$ cat src/rtl/pc_unit.sv
// Fetch program counter: reset vector, stall hold, flush/branch redirect,
// and a held branch that survives a stall until the next unstalled edge.
module pc_unit #(
    parameter int                 ADDR_W     = 32,
    parameter logic [ADDR_W-1:0]  RESET_VEC  = '0,
    parameter int                 STEP       = 4,
    parameter int                 ALIGN_BITS = 2
) (
    input  logic              clk,
    input  logic              rst,
    input  logic [5:0]        ctrl_signal,
    input  logic              flush,
    input  logic [ADDR_W-1:0] flush_pc,
    input  logic              branch_flag,
    input  logic [ADDR_W-1:0] branch_target,
    output logic [ADDR_W-1:0] pc,
    output logic              ce,
    output logic              misalign
);

    localparam logic [ADDR_W-1:0] MASK =
        ADDR_W'((64'd1 << ALIGN_BITS) - 64'd1);
    localparam logic [ADDR_W-1:0] INC = ADDR_W'(STEP);

    typedef enum logic [1:0] {
        S_OFF,
        S_RUN,
        S_PEND
    } state_t;

    state_t            r_state;
    state_t            w_state_nxt;
    logic [ADDR_W-1:0] r_pc;
    logic [ADDR_W-1:0] w_pc_nxt;
    logic [ADDR_W-1:0] r_pend;
    logic [ADDR_W-1:0] w_pend_nxt;
    logic              r_mis;
    logic              w_mis_nxt;
    logic              w_stall;
    logic              w_unused_ctrl;

    assign w_stall       = ctrl_signal[0];
    assign w_unused_ctrl = ^ctrl_signal[5:1];

    always_ff @(posedge clk) begin
        if (rst) begin
            r_state <= S_OFF;
            r_pc    <= RESET_VEC;
            r_pend  <= '0;
            r_mis   <= 1'b0;
        end else begin
            r_state <= w_state_nxt;
            r_pc    <= w_pc_nxt;
            r_pend  <= w_pend_nxt;
            r_mis   <= w_mis_nxt;
        end
    end

    // Priority chain: OFF, flush, stall, held branch, new branch, step.
    always_comb begin
        w_state_nxt = r_state;
        w_pc_nxt    = r_pc;
        w_pend_nxt  = r_pend;
        w_mis_nxt   = 1'b0;
        if (r_state == S_OFF) begin
            w_state_nxt = S_RUN;
            w_pc_nxt    = RESET_VEC;
        end else if (flush) begin
            w_state_nxt = S_RUN;
            w_pc_nxt    = flush_pc & ~MASK;
            w_mis_nxt   = |(flush_pc & MASK);
            w_pend_nxt  = '0;
        end else if (w_stall) begin
            if (branch_flag) begin
                w_state_nxt = S_PEND;
                w_pend_nxt  = branch_target;
            end
        end else if (r_state == S_PEND) begin
            w_state_nxt = S_RUN;
            w_pc_nxt    = r_pend & ~MASK;
            w_mis_nxt   = |(r_pend & MASK);
        end else if (branch_flag) begin
            w_pc_nxt  = branch_target & ~MASK;
            w_mis_nxt = |(branch_target & MASK);
        end else begin
            w_pc_nxt = r_pc + INC;
        end
    end

    always_comb begin
        ce       = (r_state != S_OFF);
        pc       = r_pc;
        misalign = r_mis;
    end

endmodule

$ cat config.mk
export PLATFORM = ihp-sg13g2
export DESIGN_NAME = pc_unit
export DESIGN_NICKNAME = d
export VERILOG_FILES = /design/src/rtl/pc_unit.sv
export SDC_FILE = /design/constraint.sdc
export NUM_CORES = 1
export LEC_CHECK = 0
export ABC_AREA = 1
export BUFFER_PORTS_ARGS = -buffer_cell sg13g2_buf_2
export CAP_MARGIN = 20
export CELL_PAD_IN_SITES_DETAIL_PLACEMENT = 0
export CELL_PAD_IN_SITES_GLOBAL_PLACEMENT = 1
export CORE_ASPECT_RATIO = 0.9
export CORE_MARGIN = 25
export CORE_UTILIZATION = 38
export CTS_CLUSTER_DIAMETER = 40
export DETAILED_ROUTE_END_ITERATION = 10
export PLACE_DENSITY = 0.89
export SYNTH_ARGS = -nofsm -noshare
export SYNTH_HDL_FRONTEND = slang
export SYNTH_SLANG_ARGS = --single-unit
export TNS_END_PERCENT = 30
$ cat constraint.sdc
create_clock -name clk -period 2.5 [get_ports clk]
set_input_delay 0.125 -clock clk [delete_from_list [all_inputs] [get_ports clk]]
set_output_delay 0.125 -clock clk [all_outputs]
set_load 0.005 [all_outputs]
==> results.tsv, run 1 <==
metric	value	unit
power_leakage	0.6072	µW
drive_gt1_share	18.66	%
crit_fanout	4	
wirelength_metal2	10.40	mm
fmax	410.3	MHz
core_area	18690	µm²
gp_congestion	0.5231	
wirelength	19.52	mm
power	3188	µW
swShare	18.44	%
worst_slack	62.78	ps
worstSetupPathType	flop to flop	
dieArea	35530	µm²
cts_made_buffers	17	
die_w	195.9	µm
combPwrFrac	8.1	%
final_antenna_net_count	0	
metal4_length	440	µm
dr_total_vias	4208	
start_util	38.96	%
hold_viol	0	
startpoint_type	flop	
synth_cells	513	
cts.path.max_buffers	2	
nWellTaps	0	
clock_skew	5.368	ps
post-route-period-util	97.49	%
arrival	2610	ps
drc	0	
violations	fanout limit	
drv_fanout	1	
root_buffer	buf_8	
n_fill_cell	1146	
power.internal	2600	µW
grt_max_degree	17	
cts_sinks	67	
drt-initial-drc-count	223	
synth_top_cell_by_area	dfrbpq_1	
synth-seq-area-share	45.07	%
worst_pin_slew	274.2	ps
io_buffers	102	
gr-usage-all-layers	7.372	%
grt_pass1_vias	4329	
rows	34	
crit_required	2670	ps
io_pins	108	
rsz0062_at_grt	yes	
synthDistinctLibCells	27	
num_antenna_cells	0	
seq_area	3286	µm²
maxSlewViolCount	0	
ys_seq_elements	67	
setup.worst_path.start	pc[3]	
regToRegSetupSlack	60	ps
area.growth.synth_to_final	33.03	%
power.density	329.1	nW/µm²
grt_antenna_before_repair	0	
grt-ovfl-total	0	
p_seq_share	48.6	%
hp-start	branch_target[30]	
power.net_switching	588.1	µW
maxSlewHeadroom	89.06	%
h-tree-depth	4	
layout_min_cycle_time	2437	ps
clkTransAtPathRegs	30	ps
ir_drop	0.008831	V
status	finished with violations	
setup_viol	0	
pre_cts_slack	2.162	ps
synth.area.top_cells	dfrbpq_1 (45%), a21oi_1 (11%), a22oi_1 (4.8%)	
nets	808	
pwr-share-clk	43.3	%
grt_pass1_wl	29.69	mm
worstReg2RegStart	pc[3]	
cts_tree	built	
place_area	8747	µm²
synth_top_area_share	45.07	%
finalSetupTns	0	ps
chipHeight	181.3	µm
viasPerCell	5.648	
mappedNetlistArea	7283	µm²
utilization	51.83	%
hold_class	input pin to flop	
clock_latency	290	ps
metal3_wirelength	8.678	mm
multi_input_area	3404	µm²
max_cap_viol_count	0	
syn_avg_cell_area	14.20	µm²
wl_per_cell	26.20	µm
final_area	9689	µm²
synthesis.yosys.warnings	1	
end_kind	flop	
drtPass1Iterations	5	
dp_hpwl	15.69	mm
[timing repair]
action,CTS,global route
hold buffers,1,0
setup buffers,0,12
endpoints found under the hold margin,1,0
setup endpoints to repair,1,7
gates resized for setup,1,4
[cells in the final DEF, fill, tap and decap left out]
cell	count
a21o_1	22
a21oi_1	91
a21oi_2	3
a221oi_1	1
a22oi_1	32
and2_1	1
buf_1	71
buf_16	16
buf_2	105
buf_8	1
dfrbpq_1	65
dfrbpq_2	2
dlygate4sd3_1	1
inv_1	50
inv_2	1
nand2_1	33
nand2_2	5
nand2b_1	16
nand2b_2	1
nand3_1	29
nand3b_1	1
nand4_1	5
nor2_1	47
nor3_1	34
nor3_2	5
o21ai_1	38
or2_1	1
tiehi	67
xor2_1	1
[final timing paths]
kind | depth (start not counted) | to
hold / removal | 3 | r_pend[30]
setup reg to reg | 18 | pc[28]
setup / recovery | 18 | pc[28]
hold reg to reg | 2 | pc[0]
[power groups by stage]
stage                     clock network [µW]  registers, µW  logic (µW)
after detailed placement                   0           1560         251
after CTS                               1400           1550         254
final                                   1380           1550         258
after global placement                     0           1560         245
after global routing                    1450           1550         289
after floorplan                            0           1560         148
[layer usage]
metal,GRT usage (%),part of all wire (%)
Metal4,0.03710,2.3
Metal2,18.49,53
Metal3,11.71,44
Metal5,0,0
[critical path, cell delays in order, from the launching register on]
cell and delay (ps):
dfrbpq_2 200, nand3_1 120, nor3_2 120, nand4_1 180
nor3_2 170, nand4_1 130, buf_2 120, nor3_2 110
nand4_1 180, nor3_2 140, nand4_1 110, buf_2 120
nor3_2 130, buf_2 120, buf_1 70, nand3_1 70
nand3_1 60, a21o_1 110, a21oi_2 50
[through the flow]
stage                     std cells  hold WS, ps
after detailed placement        702        274.4
final                           745        31.25
after global placement          702        264.6
after global routing            745        16.46
after floorplan                 579        241.5
after CTS                       733        18.64
[sequential cells by signal, summed over array words and instances (netlist names)]
signal	cells
pc	32
r_pend	32
r_state	2
misalign	1
[cell families after synthesis]
| family | count (synthesis) | synth area share [%] |
|---|---|---|
| XOR/XNOR | 1 | 0.1993 |
| AND/OR/NAND/NOR | 178 | 21.00 |
| buffers and inverters | 79 | 8.223 |
| flip-flops | 67 | 45.07 |
| AO/OA/AOI/OAI | 187 | 25.40 |
| other | 1 | 0.09967 |
[cell usage after synthesis]
| cell | n |
|---|---|
| xor2_1 | 1 |
| dlygate4sd2_1 | 2 |
| buf_1 | 32 |
| and2_1 | 1 |
| tiehi | 1 |
| nand2_2 | 4 |
| nand4_1 | 5 |
| nor2_1 | 47 |
| dfrbpq_1 | 67 |
| nor3_2 | 5 |
| a21oi_2 | 2 |
| o21ai_1 | 38 |
| buf_4 | 4 |
| nand3_1 | 29 |
| inv_1 | 37 |
| nand2_1 | 34 |
| nor3_1 | 34 |
| nand2b_1 | 16 |
| a22oi_1 | 32 |
| nand3b_1 | 1 |
| a21o_1 | 22 |
| nand2b_2 | 1 |
| inv_2 | 1 |
| or2_1 | 1 |
| a21oi_1 | 92 |
| a221oi_1 | 1 |
| buf_8 | 3 |
[cell type report]
type	count	area share, %
sequential	67	33.91
inverter	38	2.154
multi-input combinational	366	35.13
clock buffer	17	7.734
tie	67	5.019
timing repair buffer	177	15.32
clock inverter	13	0.7303
Power figures use the tool's default switching activity.
==> run 2, diff against run 1 <==
- SETUP_SLACK_MARGIN: default -> 0.4
==> run 2 against run 1 <==
The run still ends with fanout limit unresolved. Die area unchanged. Core utilization is 0.60 points higher. Combinational power fell by 2%. Largest power group unchanged. Clock power hardly changed. Critical endpoint is now pc[19]. Largest cell class unchanged. Non-clock buffer count rose by 15. Sequential power about the same. Final area increased by 1.2%. Cell count is 2.0% higher.
==> results.tsv, run 2 (synthesis gave the netlist of run 1 again) <==
metric	value	unit
rows	34	
maxSlewHeadroom	88.76	%
maxSlewViolCount	0	
rsz0062_at_grt	yes	
io_pins	108	
top_usage_layer	Metal2	
clkTransAtPathRegs	30	ps
worstSetupPathType	flop to flop	
drv_fanout	1	
worstReg2RegStart	pc[3]	
start_util	38.96	%
power	3185	µW
worst_pin_slew	281.9	ps
crit_path_max_incr_delay	190	ps
slowest_stage	nand4_1	
hold_ws	28.84	ps
utilization	52.44	%
layout_common_cells	buf_2 (107), a21oi_1 (91), buf_1 (85)	
hp-start	rst	
max_cap_viol_count	0	
grt.metal2_usage	17.35	%
final_cells	760	
drive_gt1_share	18.95	%
drc	0	
chipHeight	181.3	µm
grt_antenna_before_repair	0	
dpl.cell_count	699	
die_w	195.9	µm
power.density	324.9	nW/µm²
root_buffer	buf_8	
nWellTaps	0	
grt-ovfl-total	0	
gr-usage-all-layers	7.296	%
viasPerCell	5.636	
fmax	425.1	MHz
whs_endpoint	r_pend[21]	
layout_min_cycle_time	2352	ps
min_path_cells	2	
crit_required	2670	ps
dp_hpwl	15.44	mm
use_metal3	12.17	%
status	finished with violations	
wirelength	19.34	mm
crit_path_frequent_cell	buf_1	
gp_congestion	0.5203	
ir_drop	0.008792	V
num_antenna_cells	0	
power_leakage	0.6030	µW
regToRegSetupSlack	150	ps
end_kind	flop	
post-route-period-util	94.10	%
drt-initial-drc-count	235	
h-tree-depth	4	
cts_tree	built	
drtPass1Iterations	4	
grt_pass1_vias	4511	
cts.path.max_buffers	2	
use_metal4	0.2349	%
dr_total_vias	4283	
grt_pass1_wl	30.02	mm
arrival	2520	ps
core_area	18690	µm²
violations	fanout limit	
cts_made_buffers	17	
clock_latency	290	ps
dieArea	35530	µm²
wl_per_cell	25.44	µm
reg2reg_depth	24	
r2r-end	pc[19]	
nets	823	
startpoint_type	flop	
clock_skew	2.295	ps
path_cells	nand3_1 > nor3_2 > nand4_1 > nor3_2 > nand4_1 > buf_2 > nor3_2 > buf_1 > buf_1 > buf_1 > buf_1 > buf_1 > buf_1 > buf_1 > buf_1 > buf_1 > buf_1 > buf_1 > buf_2 > nand3_1 > nand2b_1 > nand3_1 > a21o_1 > a21oi_2	
grt_max_degree	17	
final_antenna_net_count	0	
setup_viol	0	
cts_sinks	67	
holdBufCountCts	0	
crit_fanout	3	
layout_commonest_cell	buf_2	
hold_class	input pin to flop	
area.growth.synth_to_final	34.58	%
n_fill_cell	1109	
hold_viol	0	
io_buffers	102	
## run 2: power breakdown
part / total [µW] / internal [µW] / switching, µW
clock: 1380 / 971 / 408
sequential: 1550 / 1530 / 25.6
combinational: 254 / 102 / 152
total: 3180 / 2600 / 586
## run 2: stage by stage
step | TNS, ps | instance area (µm²) | worst slack (ps)
5_1_grt | -247.8 | 9801 | -66.94
2_1_floorplan | 0 | 7767 | 108.1
4_1_cts | 0 | 9712 | 8.339
6_report | 0 | 9801 | 147.6
3_5_place_dp | -123.7 | 8731 | -75.30
3_3_place_gp | 0 | 8731 | 51.47
## run 2: final cells by class
type / count / area, µm² / share of cell area, %
Inverter: 38 / 208.7 / 2.129
Multi-Input combinational cell: 366 / 3411 / 34.80
Tie cell: 67 / 486.3 / 4.961
Clock inverter: 13 / 70.76 / 0.7220
Timing Repair Buffer: 192 / 1588 / 16.20
Sequential cell: 67 / 3288 / 33.54
Clock buffer: 17 / 749.3 / 7.645
## run 2: layer usage
metal	up-vias	wire length, µm	share of wire [%]
Metal2	1933	9942	51
Metal5	-	18	0.093
Metal3	88	8803	46
Metal4	6	573	3.0
Metal1	2256	-	-
## run 2: worst max-delay path: cells and delay by family, from the launching register on
family                 cells  cell delay [ps]
AND/OR/NAND/NOR            9              990
flip-flops                 1              180
buffers and inverters     13              890
AO/OA/AOI/OAI              2              180
## run 2: worst max path at each step
stage | start | end | depth (start not counted)
after floorplan | pc[3] | pc[31] | 17
after global placement | pc[2] | pc[31] | 17
after detailed placement | pc[3] | pc[31] | 17
after CTS | pc[4] | pc[31] | 18
after global routing | pc[3] | pc[19] | 24
final | pc[3] | pc[19] | 24
## run 2: what timing repair did
item / in CTS / in global routing
setup buffers: 22 / 9
endpoints found under the hold margin: 0 / 0
pin swaps: 9 / 12
setup endpoints to repair: 10 / 16
gates resized for setup: 0 / 6
==> run 3, diff against run 2 <==
- ABC_AREA: 1 -> 0
- CORE_UTILIZATION: 38 -> 39
- PLACE_DENSITY: 0.89 -> 0.82
- TNS_END_PERCENT: 30 -> 50
==> run 3 against run 2 <==
The flow still finishes with violations (fanout limit). Global-route usage increased by 0.61 points. Sequential share of layout area fell by 2.5 points. Synthesized cell count is 18% higher. Core utilization fell by 1.9 points. Wire length increased by 17%. Clock power is essentially flat. Flip-flop and latch count unchanged. Critical path depth decreased by 18. Via count up 13%. Critical path type unchanged.
==> results.tsv, run 3 <==
metric	value	unit
status	finished with violations	
violations	fanout limit	
cts_tree	built	
cts_sinks	67	
yosysMostFrequentCell	nand2_1	
synth_top_cell_by_area	dfrbpq_1	
layout_commonest_cell	buf_2	
setup_viol	0	
cts.path.max_buffers	2	
drive_gt1_share	14.94	%
arrival	1960	ps
io_buffers	102	
dr_total_vias	4839	
crit_fanout	7	
post-route-period-util	71.15	%
hold_class	input pin to flop	
die_w	204.4	µm
nWellTaps	0	
finalSetupTns	0	ps
worstSetupPathType	flop to flop	
postCtsSetupBuffers	0	
synth_top_area_share	39.21	%
clock_latency	300	ps
synthesis.yosys.warnings	1	
layout_common_cells	buf_2 (102), nand2_1 (75), dfrbpq_1 (67), tiehi (67), a21oi_1 (66)	
drtPass1Iterations	5	
start_util	40.05	%
num_antenna_cells	0	
synth.area.top_cells	dfrbpq_1 (39%), a21oi_1 (7.2%), nand2_1 (6.5%)	
pre_cts_slack	756.2	ps
nets	873	
drc	0	
drv_fanout	1	
chipHeight	189.0	µm
area.growth.synth_to_final	26.12	%
core_area	20900	µm²
end_kind	flop	
worst_slack	721.3	ps
max_cap_viol_count	0	
h-tree-depth	4	
hold_viol	0	
power	3206	µW
grt-ovfl-total	0	
final_area	10560	µm²
root_buffer	buf_8	
grt_max_degree	17	
grt_antenna_before_repair	0	
maxSlewViolCount	0	
synth_top_flop_cell	dfrbpq_1	
synthDistinctLibCells	31	
grt_pass1_wl	34.27	mm
gr-usage-all-layers	7.907	%
layout_min_cycle_time	1779	ps
place_area	9673	µm²
clkTransAtPathRegs	30	ps
rows	36	
ys_seq_elements	67	
wirelength	22.71	mm
synth_cells	604	
power_leakage	0.6909	µW
mappedNetlistArea	8372	µm²
cts-resized-gates	0	
worst_pin_slew	424.6	ps
syn_avg_cell_area	13.86	µm²
clock_skew	2.626	ps
dp_hpwl	18.54	mm
power.density	303.6	nW/µm²
drt-initial-drc-count	326	
rsz0062_at_grt	no	
n_fill_cell	1266	
wl_per_cell	28.04	µm
ir_drop	0.004158	V
startpoint_type	flop	
crit_required	2680	ps
gp_congestion	0.5135	
io_pins	108	
yosys-top-cells-count	nand2_1 (75), dfrbpq_1 (67), a21oi_1 (66), nand3_1 (60), o21ai_1 (51)	
final_antenna_net_count	0	
hold_ws	12.55	ps
cts_made_buffers	17	
synth-seq-area-share	39.21	%
maxSlewHeadroom	83.07	%
dieArea	38640	µm²
viasPerCell	5.974	
grt_pass1_vias	4912	
fmax	562.2	MHz
==> run 3: routing by layer <==
metal,share of wire [%],vias up,track usage (%),wire [µm]
Metal1,-,2502,-,-
Metal4,3.7,3,0,835
Metal3,47,163,13.33,10710
Metal2,49,2171,18.84,11150
Metal5,0.053,-,0,12
==> run 3: kinds of logic after synthesis <==
| logic type | share of synthesized area [%] |
|---|---|
| XOR/XNOR | 2.081 |
| flip-flops | 39.21 |
| AO/OA/AOI/OAI | 17.14 |
| buffers and inverters | 8.084 |
| AND/OR/NAND/NOR | 29.71 |
| multiplexers | 3.685 |
| other | 0.08670 |
==> run 3: final cells by class <==
type / count / area [µm²] / area share [%]
timing repair buffer: 170 / 1455 / 13.78
inverter: 20 / 108.9 / 1.031
multi-input combinational: 456 / 4405 / 41.73
clock buffer: 17 / 749.3 / 7.097
sequential: 67 / 3282 / 31.09
clock inverter: 13 / 70.76 / 0.6702
tie: 67 / 486.3 / 4.606
==> run 3: timing repair <==
item,in CTS,in global routing
hold buffers,4,0
endpoints found under the setup margin,0,0
hold endpoints to repair,4,0
==> run 3: final timing paths <==
kind,from,endpoint,slack (ps),cells past startpoint
worst min-delay path,flush_pc[6],pc[6],10,3
worst min register to register,pc[1],pc[1],270,1
worst max register to register,pc[6],pc[22],720,6
worst max-delay path,pc[6],pc[22],720,6
==> run 3: worst max-delay path, stage by stage (launching register included) <==
cell	delay, ps
dfrbpq_1	260
nand4_1	350
nor4_2	410
buf_1	200
nand4_1	160
mux2_1	170
and3_1	110
==> run 3: power breakdown <==
part	total [µW]	switching, µW	internal (µW)
sequential	1540	29.9	1510
combinational	287	171	116
clock	1380	411	972
total	3210	612	2590
==> run 3: stage by stage <==
step	utilization, %	cells
floorplan	-	670
detailed placement	46.28	776
global placement	46.28	776
CTS	50.51	810
finish	50.51	810
global route	50.51	810
